<file path="config.mk">
export PLATFORM = ihp-sg13g2
export DESIGN_NAME = sync_fifo_param
export DESIGN_NICKNAME = d
export VERILOG_FILES = /design/src/rtl/sync_fifo_pkg.sv /design/src/rtl/fifo_ram_2p.sv /design/src/rtl/sync_fifo_param.sv
export SDC_FILE = /design/constraint.sdc
export NUM_CORES = 1
export LEC_CHECK = 0
export BUFFER_PORTS_ARGS = -buffer_cell sg13g2_buf_2
export CAP_MARGIN = 10
export CORE_ASPECT_RATIO = 0.7
export CORE_MARGIN = 20
export CORE_UTILIZATION = 50
export DETAILED_ROUTE_END_ITERATION = 12
export PLACE_DENSITY = 0.73
export SETUP_SLACK_MARGIN = 0.02
export SLEW_MARGIN = 10
export SYNTH_ARGS = -nofsm -noshare
export SYNTH_HDL_FRONTEND = slang
export SYNTH_HIERARCHICAL = 1
export SYNTH_SLANG_ARGS = --single-unit
</file>
<file path="constraint.sdc">
create_clock -name clk -period 1.1 [get_ports clk]
set_clock_uncertainty 0.05 [all_clocks]
set_input_delay 0.11 -clock clk [delete_from_list [all_inputs] [get_ports clk]]
set_output_delay 0.11 -clock clk [all_outputs]
set_load 0.005 [all_outputs]
</file>
<file path="src/rtl/sync_fifo_pkg.sv">
// Shared types, reset values and sizing helper for the parametrised sync FIFO.
package sync_fifo_pkg;

  typedef struct packed {
    logic full;
    logic empty;
    logic almost_full;
    logic almost_empty;
  } fifo_status_t;

  localparam fifo_status_t STATUS_RST = '{
    full:         1'b0,
    empty:        1'b1,
    almost_full:  1'b0,
    almost_empty: 1'b1
  };

  localparam logic RST_RD_VALID = 1'b0;
  localparam logic RST_ERR      = 1'b0;

  function automatic int unsigned ptr_w(input int unsigned depth);
    return $clog2(depth);
  endfunction

endpackage

</file>
<file path="src/rtl/fifo_ram_2p.sv">
// Simple dual-port RAM, read-first, with a registered read port that resets to zero.
module fifo_ram_2p
  import sync_fifo_pkg::*;
#(
  parameter int unsigned WIDTH = 8,
  parameter int unsigned DEPTH = 8,
  localparam int unsigned AW = ptr_w(DEPTH)
) (
  input  logic             clk,
  input  logic             rst,
  input  logic             we,
  input  logic [AW-1:0]    waddr,
  input  logic [WIDTH-1:0] wdata,
  input  logic             re,
  input  logic [AW-1:0]    raddr,
  output logic [WIDTH-1:0] rdata
);

  logic [WIDTH-1:0] mem [DEPTH];
  logic [WIDTH-1:0] rdata_q;

  // Storage is deliberately not reset.
  always_ff @(posedge clk) begin
    if (we) begin
      mem[waddr] <= wdata;
    end
  end

  // Non-blocking update gives read-first behaviour on a same-address write.
  always_ff @(posedge clk or posedge rst) begin
    if (rst) begin
      rdata_q <= '0;
    end else if (re) begin
      rdata_q <= mem[raddr];
    end
  end

  assign rdata = rdata_q;

endmodule

</file>
<file path="src/rtl/sync_fifo_param.sv">
// Parametrised single-clock FIFO with registered flags and sticky error flags.
// Define SYNC_FIFO_PARITY_EN to store and check even parity per word.
module sync_fifo_param
  import sync_fifo_pkg::*;
#(
  parameter int unsigned DATA_W     = 8,
  parameter int unsigned DEPTH      = 8,
  parameter int unsigned AFULL_LVL  = DEPTH - 2,
  parameter int unsigned AEMPTY_LVL = 2,
  localparam int unsigned PW = ptr_w(DEPTH),
  localparam int unsigned CW = PW + 1
) (
  input  logic              clk,
  input  logic              rst,
  input  logic              wr_en,
  input  logic [DATA_W-1:0] wr_data,
  input  logic              rd_en,
  output logic [DATA_W-1:0] rd_data,
  output logic              rd_valid,
  output logic [CW-1:0]     count,
  output logic              full,
  output logic              empty,
  output logic              almost_full,
  output logic              almost_empty,
  output logic              overflow,
  output logic              underflow,
  input  logic              err_clr,
  output logic              parity_err
);

`ifdef SYNC_FIFO_PARITY_EN
  localparam int unsigned RAM_W = DATA_W + 1;
`else
  localparam int unsigned RAM_W = DATA_W;
`endif

  logic [PW-1:0]  wr_ptr_q, wr_ptr_d;
  logic [PW-1:0]  rd_ptr_q, rd_ptr_d;
  logic [CW-1:0]  count_q, count_d;
  fifo_status_t   status_q, status_d;
  logic           rd_valid_q;
  logic           overflow_q, overflow_d;
  logic           underflow_q, underflow_d;
  logic           wr_acc, rd_acc;
  logic [RAM_W-1:0] ram_wdata, ram_rdata;

  // A read at full frees the slot the write lands in; no bypass at empty.
  assign wr_acc = wr_en & (~status_q.full | rd_en);
  assign rd_acc = rd_en & ~status_q.empty;

  always_comb begin
    wr_ptr_d = wr_ptr_q;
    rd_ptr_d = rd_ptr_q;
    count_d  = count_q;
    if (wr_acc) wr_ptr_d = wr_ptr_q + PW'(1);
    if (rd_acc) rd_ptr_d = rd_ptr_q + PW'(1);
    if (wr_acc && !rd_acc) begin
      count_d = count_q + CW'(1);
    end else if (rd_acc && !wr_acc) begin
      count_d = count_q - CW'(1);
    end
  end

  always_comb begin
    status_d              = STATUS_RST;
    status_d.full         = (count_d == CW'(DEPTH));
    status_d.empty        = (count_d == '0);
    status_d.almost_full  = (count_d >= CW'(AFULL_LVL));
    status_d.almost_empty = (count_d <= CW'(AEMPTY_LVL));
  end

  // Setting wins over err_clr in the same cycle.
  always_comb begin
    overflow_d  = overflow_q;
    underflow_d = underflow_q;
    if (err_clr) begin
      overflow_d  = 1'b0;
      underflow_d = 1'b0;
    end
    if (wr_en && !wr_acc)        overflow_d  = 1'b1;
    if (rd_en && status_q.empty) underflow_d = 1'b1;
  end

  always_ff @(posedge clk or posedge rst) begin
    if (rst) begin
      wr_ptr_q    <= '0;
      rd_ptr_q    <= '0;
      count_q     <= '0;
      status_q    <= STATUS_RST;
      rd_valid_q  <= RST_RD_VALID;
      overflow_q  <= RST_ERR;
      underflow_q <= RST_ERR;
    end else begin
      wr_ptr_q    <= wr_ptr_d;
      rd_ptr_q    <= rd_ptr_d;
      count_q     <= count_d;
      status_q    <= status_d;
      rd_valid_q  <= rd_acc;
      overflow_q  <= overflow_d;
      underflow_q <= underflow_d;
    end
  end

  fifo_ram_2p #(
    .WIDTH (RAM_W),
    .DEPTH (DEPTH)
  ) u_ram (
    .clk   (clk),
    .rst   (rst),
    .we    (wr_acc),
    .waddr (wr_ptr_q),
    .wdata (ram_wdata),
    .re    (rd_acc),
    .raddr (rd_ptr_q),
    .rdata (ram_rdata)
  );

`ifdef SYNC_FIFO_PARITY_EN
  assign ram_wdata  = {^wr_data, wr_data};
  assign rd_data    = ram_rdata[DATA_W-1:0];
  // Stored bit makes the word even, so any odd total is a corrupted word.
  assign parity_err = rd_valid_q & (^ram_rdata);
`else
  assign ram_wdata  = wr_data;
  assign rd_data    = ram_rdata;
  assign parity_err = 1'b0;
`endif

  assign rd_valid     = rd_valid_q;
  assign count        = count_q;
  assign full         = status_q.full;
  assign empty        = status_q.empty;
  assign almost_full  = status_q.almost_full;
  assign almost_empty = status_q.almost_empty;
  assign overflow     = overflow_q;
  assign underflow    = underflow_q;

endmodule

</file>
Word-level counts from Yosys, hierarchy flattened

Memory sizes are Yosys's and may differ from the RTL's. A register that Yosys moved wholly into a read port is not among the register bits.
Cells that the tools add are included.

Word-level logic and storage cells: 39
Input port bits: 13
Register bits: 17
Output and inout bits: 20
Memories: 1
RAM bits: 64

Bitwise operators: 5
Reductions and logical operators: 9
$lt $le $gt $ge: 2
Add/subtract/negate cells: 4
Muxes and demuxes: 7
Equality and inequality tests: 1

Memory list:

| memory    | words | bits a word | rd ports | clocked after Yosys merged registers in | write ports | line              | RTL |
|---|---|---|---|---|---|---|---|
| u_ram.mem | 8     | 8           | 1        | 1                                       | 1           | fifo_ram_2p.sv:19 | `logic [WIDTH-1:0] mem [DEPTH];` |

Operators by type and width:

| kind                                                                                | number |
|---|---|
| 4-bit 2-to-1 mux                                                                    | 2 |
| 3-bit by 1-bit adder with 3-bit output, second input constant                       | 2 |
| 1-bit 2-to-1 mux                                                                    | 5 |
| 4-bit by 1-bit adder with 4-bit output, second input constant                       | 1 |
| 4-bit equality test, second input constant                                          | 1 |
| 4-bit by 3-bit greater-or-equal comparator with 1-bit output, second input constant | 1 |
| 4-bit by 2-bit less-or-equal comparator with 1-bit output, second input constant    | 1 |
| 1-bit logical AND                                                                   | 4 |
| 4-bit logical NOT                                                                   | 1 |
| 2-bit nonzero test                                                                  | 2 |
| 4-bit by 1-bit subtractor with 4-bit output, second input constant                  | 1 |
| 1-bit AND                                                                           | 2 |
| 1-bit logical NOT                                                                   | 2 |
| 1-bit inverter                                                                      | 2 |
| 1-bit OR                                                                            | 1 |

Depth between registers and ports, before layout

Gate-level depths: netlist of the first run.

Word-level depth: 8
Mapped depth: 6
Gate-level depth less buffers: 5

Modules after synthesis

The synthesis of the first run kept the hierarchy.

Modules (own cells, without submodules):

| module          | instances | seq. area each (µm²) | area each (µm²) | cells an instance |
|---|---|---|---|---|
| fifo_ram_2p     | 1         | 3527.2               | 6129.0          | 210 |
| sync_fifo_param | 1         | 832.8                | 1591.1          | 89 |

Least setup slack after synthesis of the first run

No wires, ideal clock.

Kind: flip-flop to flip-flop
Start point: register status_q (netlist bit full)
End point: memory u_ram.mem[2][0]
Library setup time: 0.122 ns
Cell stages (with the launch flop): 6
Period minus slack after synthesis: 1.151 ns
Data required time: 0.928 ns
Path buffers: 0
Path slack: -0.051 ns
Data arrival time: 0.979 ns
Cells stage by stage: dfrbpq_1 -> nor2b_2 -> nor2_1 -> nand2b_1 -> nor2_2 -> mux2_1

Word-level cells in the longest chain between the ends: 5

RTL lines:

| item                                   | line                  | RTL |
|---|---|---|
| start: declaration                     | sync_fifo_param.sv:40 | `fifo_status_t status_q, status_d;` |
| start signal: assignment               | sync_fifo_param.sv:97 | `status_q <= status_d;` |
| 1-bit inverter                         | sync_fifo_param.sv:48 | `assign wr_acc = wr_en & (~status_q.full \| rd_en);` |
| 1-bit OR                               | sync_fifo_param.sv:48 |  |
| 1-bit AND                              | sync_fifo_param.sv:48 |  |
| via wr_acc                             | sync_fifo_param.sv:44 | `logic wr_acc, rd_acc;` |
| 1-bit 2-to-1 mux                       | fifo_ram_2p.sv:24     | `if (we) begin` |
| 1-bit 2-to-1 mux (implied by the code) | fifo_ram_2p.sv:25     | `mem[waddr] <= wdata;` |
| end: declaration                       | fifo_ram_2p.sv:19     |  |

The timed path passes the listed nets, and every way through them passes these cells.

==> flow_metrics.env, run 1 <==
export IMPL_fin_nets=462
export IMPL_ant_nets=0
export IMPL_drtPass1Iterations=4
export IMPL_muxShareOfSynthArea=0.2867
export IMPL_die_x_um=188.5
export IMPL_grt_pass1_wl_um=19250
export IMPL_power_switching_mw=2.962
export IMPL_numCtsBuffers=17
export IMPL_vias=2581
export IMPL_drv_cap=0
export IMPL_power_density_nw_per_um2=1494
export IMPL_drt_initial_drc_count=112
export IMPL_ys_warnings_count=4
export IMPL_placed_area_sq_um=8569
export IMPL_core_area_sq_um=14580
export IMPL_dieArea_sq_um=27140
export IMPL_routedLengthmetal2_um=6459
export IMPL_finalCritPeriodShare=0.9598
export IMPL_cts_max_level=4
export IMPL_root_buffer="buf_8"
export IMPL_stdcell_count=454
export IMPL_crit_path_start="rd_ptr_q[2]"
export IMPL_r2r_slack_ps=40
export IMPL_synth_area_sq_um=7720
export IMPL_min_path_type="in -> reg"
export IMPL_wl_um=12350
export IMPL_n_antenna_cell=0
export IMPL_dp_cells=416
export IMPL_path_class="reg -> reg"
export IMPL_power_mw=14.37
export IMPL_dp_slack_ps=-3.653
export IMPL_fillers=625
export IMPL_slew_violations=0
export IMPL_maxSlewHeadroom=0.8796
export IMPL_yosysMostFrequentCell="mux2_1"
export IMPL_path_clk_slew_ps=30
export IMPL_setup_viol=0
export IMPL_wl_metal4_um=107
export IMPL_yosys_area_top_type="dfrbpq_1"
export IMPL_comb_power_share=0.278
export IMPL_synthXorXnorAreaFrac=0.01880
export IMPL_clkLatencyLatePin_ps=290
export IMPL_max_freq_mhz=947.2
export IMPL_wl_metal3_um=5780
export IMPL_finalHoldViolCount=0
export IMPL_globalplace_congestion=0.4734
export IMPL_r2r_end="u_ram/rdata[4]"
export IMPL_initial_core_util=0.5296
export IMPL_final_area_sq_um=9618
export IMPL_syn_avg_cell_area_sq_um=25.82
export IMPL_multi_input_area_sq_um=2963
export IMPL_antenna_found_initial=0
export IMPL_drv_fanout=1
export IMPL_p_int_mw=11.41
export IMPL_pin_count=33
export IMPL_rows=26
export IMPL_start_kind="register"
export IMPL_synthTopCellsByCount="103 x mux2_1, 89 x dfrbpq_1, 10 x inv_1, 9 x xnor2_1, 8 x mux4_1"
export IMPL_fp_dieH_um=144.0
export IMPL_final_util=0.6598
export IMPL_viasPerCell=5.685
export IMPL_overflow=0
export IMPL_crit_end="u_ram/rdata[4]"
export IMPL_ctsLongestPathBuffers=2
export IMPL_worstPathArrival_ps=1190
export IMPL_synth_seq_cells=89
export IMPL_fin_ws_ps=44.24
export IMPL_grt_total_usage=0.06400
export IMPL_synthDistinctLibCells=37
export IMPL_yosys_area_top_type_share=0.5648
export IMPL_crit_path_max_fanout=8
export IMPL_tightest_slew_ps=301.8
export IMPL_fin_tns_setup_ps=0
export IMPL_power_frac_clock=0.221
export IMPL_pwr_share_seq=0.501
export IMPL_ys_seq_area_frac=0.5648
export IMPL_leakagePower_nw=397.8
export IMPL_rr_worst_depth=5
export IMPL_grt_pass1_vias=2862
export IMPL_ir_worst_vdd_mv=16.87
export IMPL_drc_errors=0
export IMPL_synth_compound_area_frac=0.01549
export IMPL_drive_gt1_frac=0.1982
export IMPL_switching_share=0.2061
export IMPL_regArea_sq_um=4362
export IMPL_synthTopCellsByArea="dfrbpq_1 56%, mux2_1 24%, mux4_1 3.9%"
export IMPL_grt_max_degree=17
export IMPL_cp_required_ps=1230
export IMPL_synth_simple_area_share=0.06111
export IMPL_r2r_start="rd_ptr_q[2]"
export IMPL_violations="max-fanout violations"
export IMPL_rsz0062_at_grt="yes"
export IMPL_cts_tree="done"
export IMPL_syn_inst=299
export IMPL_status="finished with violations"
export IMPL_post_dp_hpwl_um=9087
export IMPL_cp_end_kind="register"
export IMPL_area_delta_synth_final_pct=24.58
export IMPL_taps=0
export IMPL_synth_top_flop_cell="dfrbpq_1"
export IMPL_portBuffers=31
export IMPL_synth_comb_area_leader="multiplexers"
export IMPL_clock_sinks=89
export IMPL_routedWlPerCell_um=27.20
export IMPL_hold_slack_ps=16.42
export IMPL_fin_crit_ps=1056
-- cell type report --
cell class / instances / share of cell area
clock buffer: 17 / 0.07791
sequential: 89 / 0.4535
tie: 65 / 0.04905
clock inverter: 7 / 0.003962
inverter: 11 / 0.006791
multi-input combinational: 182 / 0.3081
timing repair buffer: 83 / 0.1007
-- routing by layer --
layer | vias up | track usage | part of all wire
Metal3 | 19 | 0.1097 | 0.47
Metal4 | 0 | 0 | 0.0087
Metal2 | 1177 | 0.1519 | 0.52
Metal5 | - | 0 | 0
Metal1 | 1385 | - | -
-- timing repair --
item / 4_1_cts / 5_1_grt
setup buffers: 1 / 4
endpoints found under the setup margin: 19 / 25
pin swaps: 0 / 3
gates resized for setup: 2 / 12
hold buffers: 6 / 3
hold endpoints to repair: 5 / 7
-- worst max-delay path, stage by stage, from the launching register on --
cell,delay (ps)
dfrbpq_2,210
buf_8,100
buf_4,120
mux2_1,160
mux4_1,190
mux2_1,110
-- sequential cells by signal (all words and copies together) (netlist names), 3 cells and up --
register / cells
u_ram/rdata: 8
wr_ptr_q: 3
count: 4
u_ram/mem: 64
rd_ptr_q: 3
-- cell families (layout without fill, tap and decap cells) --
kind of cell	count (synthesis)	count (layout)
buffers and inverters	26	118
and+or+nand+nor	48	48
other	2	65
muxes	113	113
DFF	89	89
xor gates and xnor gates	10	10
AOI/OAI and AO/OA	11	11
-- power groups by stage --
| stage | combinational [mW] | clock (mW) | sequential, mW |
|---|---|---|---|
| floorplan | 3.23 | 0 | 7.02 |
| global placement | 3.80 | 0 | 7.21 |
| detailed placement | 3.88 | 0 | 7.24 |
| CTS | 3.96 | 3.23 | 7.22 |
| global route | 4.27 | 3.35 | 7.35 |
| finish | 3.99 | 3.18 | 7.20 |
-- worst min path at each step --
stage | from | end | depth (start not counted)
after CTS | wr_data[0] | u_ram/mem[5][0] | 2
final | wr_data[0] | u_ram/mem[7][0] | 2
after detailed placement | underflow | underflow | 1
after global routing | wr_data[3] | u_ram/mem[7][3] | 2
after floorplan | wr_en | overflow | 2
after global placement | wr_ptr_q[0] | wr_ptr_q[0] | 1
-- layout by cell type, fill, tap and decap left out, drive strengths merged --
| cell | instances |
|---|---|
| nor2b | 5 |
| nor4 | 1 |
| nor3 | 4 |
| nand3b | 2 |
| mux2 | 105 |
| and2 | 2 |
| a22oi | 4 |
| and4 | 2 |
| a221oi | 1 |
| mux4 | 8 |
| nand2 | 7 |
| tielo | 1 |
| dfrbpq | 89 |
| xor2 | 1 |
| o21ai | 2 |
| nand3 | 5 |
| or2 | 1 |
| nand2b | 6 |
| a21o | 2 |
| tiehi | 64 |
| nor2 | 11 |
| dlygate4sd3 | 9 |
| xnor2 | 9 |
| a21oi | 2 |
| nand4 | 1 |
| buf | 91 |
| and3 | 1 |
| inv | 18 |
Power figures use the tool's default switching activity.
==> run 2: changes to the inputs <==
==> constraint.sdc (replaced) <==
create_clock -name clk -period 1.1 [get_ports clk]
set_clock_uncertainty 0.05 [all_clocks]
set_input_delay 0.22 -clock clk [delete_from_list [all_inputs] [get_ports clk]]
set_output_delay 0.22 -clock clk [all_outputs]
set_load 0.005 [all_outputs]
==> flow_metrics.env, run 2 (synthesized netlist as in run 1, its figures left out) <==
export IMPL_wl_um=12440
export IMPL_tightest_slew_ps=343.7
export IMPL_grt_max_degree=17
export IMPL_antenna_found_initial=0
export IMPL_ir_worst_vdd_mv=12.30
export IMPL_drv_cap=0
export IMPL_start_kind="register"
export IMPL_setup_viol=0
export IMPL_drc_errors=0
export IMPL_fin_ws_ps=46.74
export IMPL_fillers=625
export IMPL_n_antenna_cell=0
export IMPL_vias=2556
export IMPL_area_delta_synth_final_pct=25.31
export IMPL_worstHoldStart="err_clr"
export IMPL_die_x_um=188.5
export IMPL_final_common_cell="mux2_1"
export IMPL_cts_tree="done"
export IMPL_portBuffers=31
export IMPL_pin_count=33
export IMPL_fin_nets=464
export IMPL_initial_core_util=0.5296
export IMPL_overflow=0
export IMPL_power_density_nw_per_um2=1507
export IMPL_post_dp_hpwl_um=9036
export IMPL_crit_path_max_fanout=5
export IMPL_rows=26
export IMPL_final_cell_mix="103 x mux2_1, 87 x dfrbpq_1, 64 x tiehi, 45 x buf_2, 22 x buf_1"
export IMPL_cp_end_kind="register"
export IMPL_hold_slack_ps=98.65
export IMPL_drv_fanout=1
export IMPL_status="finished with violations"
export IMPL_min_path_type="in -> reg"
export IMPL_root_buffer="buf_8"
export IMPL_grt_pass1_vias=2737
export IMPL_dp_slack_ps=-40.37
export IMPL_core_area_sq_um=14580
export IMPL_violations="max-fanout violations"
export IMPL_routedLengthmetal2_um=6613
export IMPL_fin_crit_ps=1053
export IMPL_r2r_start="full"
export IMPL_cts_hold_buf=0
export IMPL_ant_nets=0
export IMPL_wl_metal3_um=5652
export IMPL_max_freq_mhz=949.4
export IMPL_wl_metal4_um=151
export IMPL_clock_sinks=89
export IMPL_largest_register_ffs=64
export IMPL_routedWlPerCell_um=27.29
export IMPL_worstPathArrival_ps=1170
export IMPL_fp_dieH_um=144.0
export IMPL_leakagePower_nw=395.1
export IMPL_drive_gt1_frac=0.2171
export IMPL_drt_initial_drc_count=77
export IMPL_grt_total_usage=0.06338
export IMPL_final_util=0.6637
export IMPL_grt_pass1_wl_um=18660
export IMPL_top_register="u_ram/mem"
export IMPL_cts_max_level=4
export IMPL_finalCritPeriodShare=0.9575
export IMPL_viasPerCell=5.605
export IMPL_cp_required_ps=1220
export IMPL_slew_violations=0
export IMPL_fin_tns_setup_ps=0
export IMPL_ctsLongestPathBuffers=2
export IMPL_path_clk_slew_ps=30
export IMPL_numCtsBuffers=17
export IMPL_dieArea_sq_um=27140
export IMPL_globalplace_congestion=0.4671
export IMPL_finalHoldViolCount=0
export IMPL_clkLatencyLatePin_ps=300
export IMPL_taps=0
export IMPL_rsz0062_at_grt="yes"
export IMPL_drtPass1Iterations=4
export IMPL_path_class="reg -> reg"
export IMPL_crit_path_start="full"
export IMPL_maxSlewHeadroom=0.8629
## run 2: critical path, cell delays in order (launching register included)
cell,delay [ps]
dfrbpq_1,170
nor2b_2,90
buf_2,100
nor3_2,160
buf_1,130
buf_1,80
o21ai_1,70
a22oi_1,80
## run 2: cell type report
type	instances	area, sq um	share of cell area
Sequential cell	89	4364	0.4511
Multi-Input combinational cell	182	2974	0.3074
Timing Repair Buffer	85	1012	0.1047
Clock buffer	17	749.3	0.07746
Tie cell	65	471.7	0.04876
Inverter	11	65.32	0.006752
Clock inverter	7	38.10	0.003938
## run 2: path summary, 6_finish.rpt
| check | end | slack (ps) | cells after the start |
|---|---|---|---|
| worst max-delay path | almost_empty | 50 | 7 |
| worst min-delay path | underflow | 100 | 3 |
| worst max register to register | almost_empty | 50 | 7 |
| worst min register to register | underflow | 260 | 1 |
| max in group asynchronous | wr_ptr_q[0] | 570 | 3 |
| min in group asynchronous | almost_empty | 200 | 2 |
## run 2: stage by stage
stage	instances	instance area, sq um	power (mW)
6_report	456	9674	14.58
5_1_grt	456	9674	15.16
4_1_cts	449	9520	14.49
3_5_place_dp	423	8707	11.25
3_3_place_gp	423	8707	11.14
2_1_floorplan	362	8181	10.25
## run 2: where the power goes
part	switching [mW]	internal (mW)
Sequential	0.644	6.57
Combinational	1.37	2.80
Clock	0.990	2.19
Total	3.00	11.6
## run 2: repair_timing
item	CTS	global route
pin swaps	1	4
setup buffers	2	7
gates resized for setup	2	13
endpoints found under the setup margin	26	73
## run 2: per-layer routing
metal | global-route usage | share of wire | vias up
Metal1 | - | - | 1386
Metal2 | 0.1592 | 0.53 | 1130
Metal3 | 0.1023 | 0.45 | 38
Metal4 | 0 | 0.012 | 2
Metal5 | 0 | 0.0021 | -
==> run 3: changes to the inputs <==
ABC_AREA = 1   (was default)
==> flow_metrics.env, run 3 <==
export IMPL_status="finished with violations"
export IMPL_violations="max-fanout violations"
export IMPL_synth_seq_cells=89
export IMPL_drt_initial_drc_count=179
export IMPL_numCtsBuffers=17
export IMPL_finalHoldViolCount=0
export IMPL_max_freq_mhz=911.0
export IMPL_yosys_area_top_type_share=0.5440
export IMPL_power_frac_clock=0.221
export IMPL_synth_top_flop_cell="dfrbpq_1"
export IMPL_antenna_found_initial=0
export IMPL_synth_area_sq_um=8014
export IMPL_yosysMostFrequentCell="nand2_1"
export IMPL_power_switching_mw=3.809
export IMPL_path_clk_slew_ps=30
export IMPL_rsz0062_at_grt="yes"
export IMPL_drc_errors=0
export IMPL_drive_gt1_frac=0.2103
export IMPL_synthDistinctLibCells=27
export IMPL_tightest_slew_ps=216.0
export IMPL_root_buffer="buf_8"
export IMPL_power_density_nw_per_um2=1400
export IMPL_yosys_area_top_type="dfrbpq_1"
export IMPL_cp_required_ps=1230
export IMPL_cts_hold_buf=0
export IMPL_fin_nets=707
export IMPL_clkLatencyLatePin_ps=300
export IMPL_wl_metal4_um=124
export IMPL_pwr_share_seq=0.487
export IMPL_p_int_mw=10.57
export IMPL_finalCritPeriodShare=0.9979
export IMPL_rows=27
export IMPL_portBuffers=31
export IMPL_viasPerCell=5.227
export IMPL_crit_path_max_fanout=6
export IMPL_dp_slack_ps=-107.3
export IMPL_grt_pass1_vias=3728
export IMPL_post_dp_hpwl_um=11450
export IMPL_slowest_delay_ps=240
export IMPL_pin_count=33
export IMPL_ant_nets=0
export IMPL_clock_sinks=89
export IMPL_grt_total_usage=0.07220
export IMPL_drtPass1Iterations=4
export IMPL_fin_crit_ps=1098
export IMPL_globalplace_congestion=0.4736
export IMPL_vias=3654
export IMPL_crit_chain="buf_1 -> buf_1 -> nor2_1 -> nor2b_1 -> nand2_1 -> nand3_1 -> nand3_1 -> nand2_1"
export IMPL_drv_fanout=1
export IMPL_cts_tree="done"
export IMPL_routedLengthmetal2_um=7621
export IMPL_synthTopCellsByCount="126 x nand2_1, 89 x dfrbpq_1, 64 x inv_1, 55 x o21ai_1, 50 x nand3_1"
export IMPL_worstPathArrival_ps=1230
export IMPL_ctsLongestPathBuffers=2
export IMPL_synthTopCellsByArea="dfrbpq_1 54%, nand2_1 11%, o21ai_1 6.2%"
export IMPL_slew_violations=0
export IMPL_cts_max_level=4
export IMPL_dp_cells=655
export IMPL_routedWlPerCell_um=21.42
export IMPL_final_cell_mix="115 x nand2_1, 84 x dfrbpq_1, 71 x inv_1, 64 x tiehi, 55 x o21ai_1"
export IMPL_drv_cap=0
export IMPL_fillers=733
export IMPL_die_x_um=191.3
export IMPL_n_antenna_cell=0
export IMPL_area_delta_synth_final_pct=28.10
export IMPL_crit_slowest_cell="dfrbpq_2"
export IMPL_core_area_sq_um=15380
export IMPL_min_path_type="in -> reg"
export IMPL_start_kind="register"
export IMPL_stdcell_count=699
export IMPL_dieArea_sq_um=27920
export IMPL_maxSlewHeadroom=0.9139
export IMPL_largest_register_ffs=64
export IMPL_fin_ws_ps=2.349
export IMPL_switching_share=0.2650
export IMPL_wl_um=14970
export IMPL_leakagePower_nw=397.6
export IMPL_initial_core_util=0.5210
export IMPL_wl_metal3_um=7228
export IMPL_final_common_cell="nand2_1"
export IMPL_setup_viol=0
export IMPL_ys_warnings_count=4
export IMPL_grt_max_degree=17
export IMPL_grt_pass1_wl_um=22910
export IMPL_comb_power_share=0.291
export IMPL_overflow=0
export IMPL_top_register="u_ram/mem"
export IMPL_path_class="reg -> reg"
export IMPL_cp_end_kind="register"
export IMPL_taps=0
export IMPL_fp_dieH_um=145.9
export IMPL_ys_seq_area_frac=0.5440
export IMPL_ir_worst_vdd_mv=22.48
export IMPL_syn_inst=520
export IMPL_syn_avg_cell_area_sq_um=15.41
run 3: path summary, 6_finish.rpt:
check,start,end,slack [ps],depth (start not counted)
setup / recovery,rd_ptr_q[2],u_ram/rdata[2],2,8
hold / removal,wr_data[1],u_ram/mem[5][1],40,3
setup reg to reg,rd_ptr_q[2],u_ram/rdata[2],2,8
hold reg to reg,u_ram/mem[0][3],u_ram/mem[0][3],240,2
max in group asynchronous,rst,count[2],590,3
min in group asynchronous,rst,rd_valid,260,2
run 3: repair_timing:
action                                  4_1_cts  5_1_grt
gates cloned                                  0        0
endpoints found under the setup margin       13       52
pin swaps                                     5       13
setup buffers                                 5       15
gates resized for setup                       3       55
run 3: final cells by class:
class / count / area, sq um / area share
clock buffer: 17 / 749.3 / 0.07299
clock inverter: 7 / 38.10 / 0.003712
inverter: 69 / 391.9 / 0.03818
multi-input combinational: 337 / 2968 / 0.2891
sequential: 89 / 4369 / 0.4256
tie: 65 / 471.7 / 0.04595
timing repair buffer: 115 / 1277 / 0.1244
run 3: cell families (layout without fill, tap and decap cells):
group	count (synthesis)	in the layout	synth area share
DFF	89	89	0.5440
buffers and inverters	92	208	0.09282
other	2	65	0.001811
and+or+nand+nor	254	254	0.2626
AOI/OAI and AO/OA	77	77	0.08784
xor gates and xnor gates	6	6	0.01087
run 3: worst max-delay path, delay by kind of cell, from the launching register on:
kind / cells / cell delay (ps)
flip-flops: 1 / 240
buffers and inverters: 2 / 200
AND/OR/NAND/NOR: 6 / 490
run 3: power groups by stage:
stage / sequential (mW) / combinational, mW / clock [mW]
6_report: 7.01 / 4.19 / 3.18
2_1_floorplan: 6.83 / 2.66 / 0
5_1_grt: 7.11 / 4.66 / 3.35
4_1_cts: 6.97 / 3.84 / 3.22
3_5_place_dp: 7.00 / 3.79 / 0
3_3_place_gp: 6.96 / 3.67 / 0
run 3: layer usage:
layer,up-vias,global-route usage,part of all wire
Metal3,36,0.1302,0.48
Metal1,1995,-,-
Metal2,1623,0.1616,0.51
Metal5,-,0,0
Metal4,0,0,0.0083
run 3: metrics by stage:
step                  util  setup TNS, ps  power [mW]  hold slack, ps  area, sq um
finish              0.6674              0       14.38           42.74        10270
global route        0.6674         -743.9       15.11           21.83        10270
CTS                 0.6439              0       14.03           23.62         9905
detailed placement  0.5900          -3597       10.79           230.7         9076
global placement    0.5895          -2292       10.63           226.9         9068
floorplan                -              0       9.492           213.9         8471
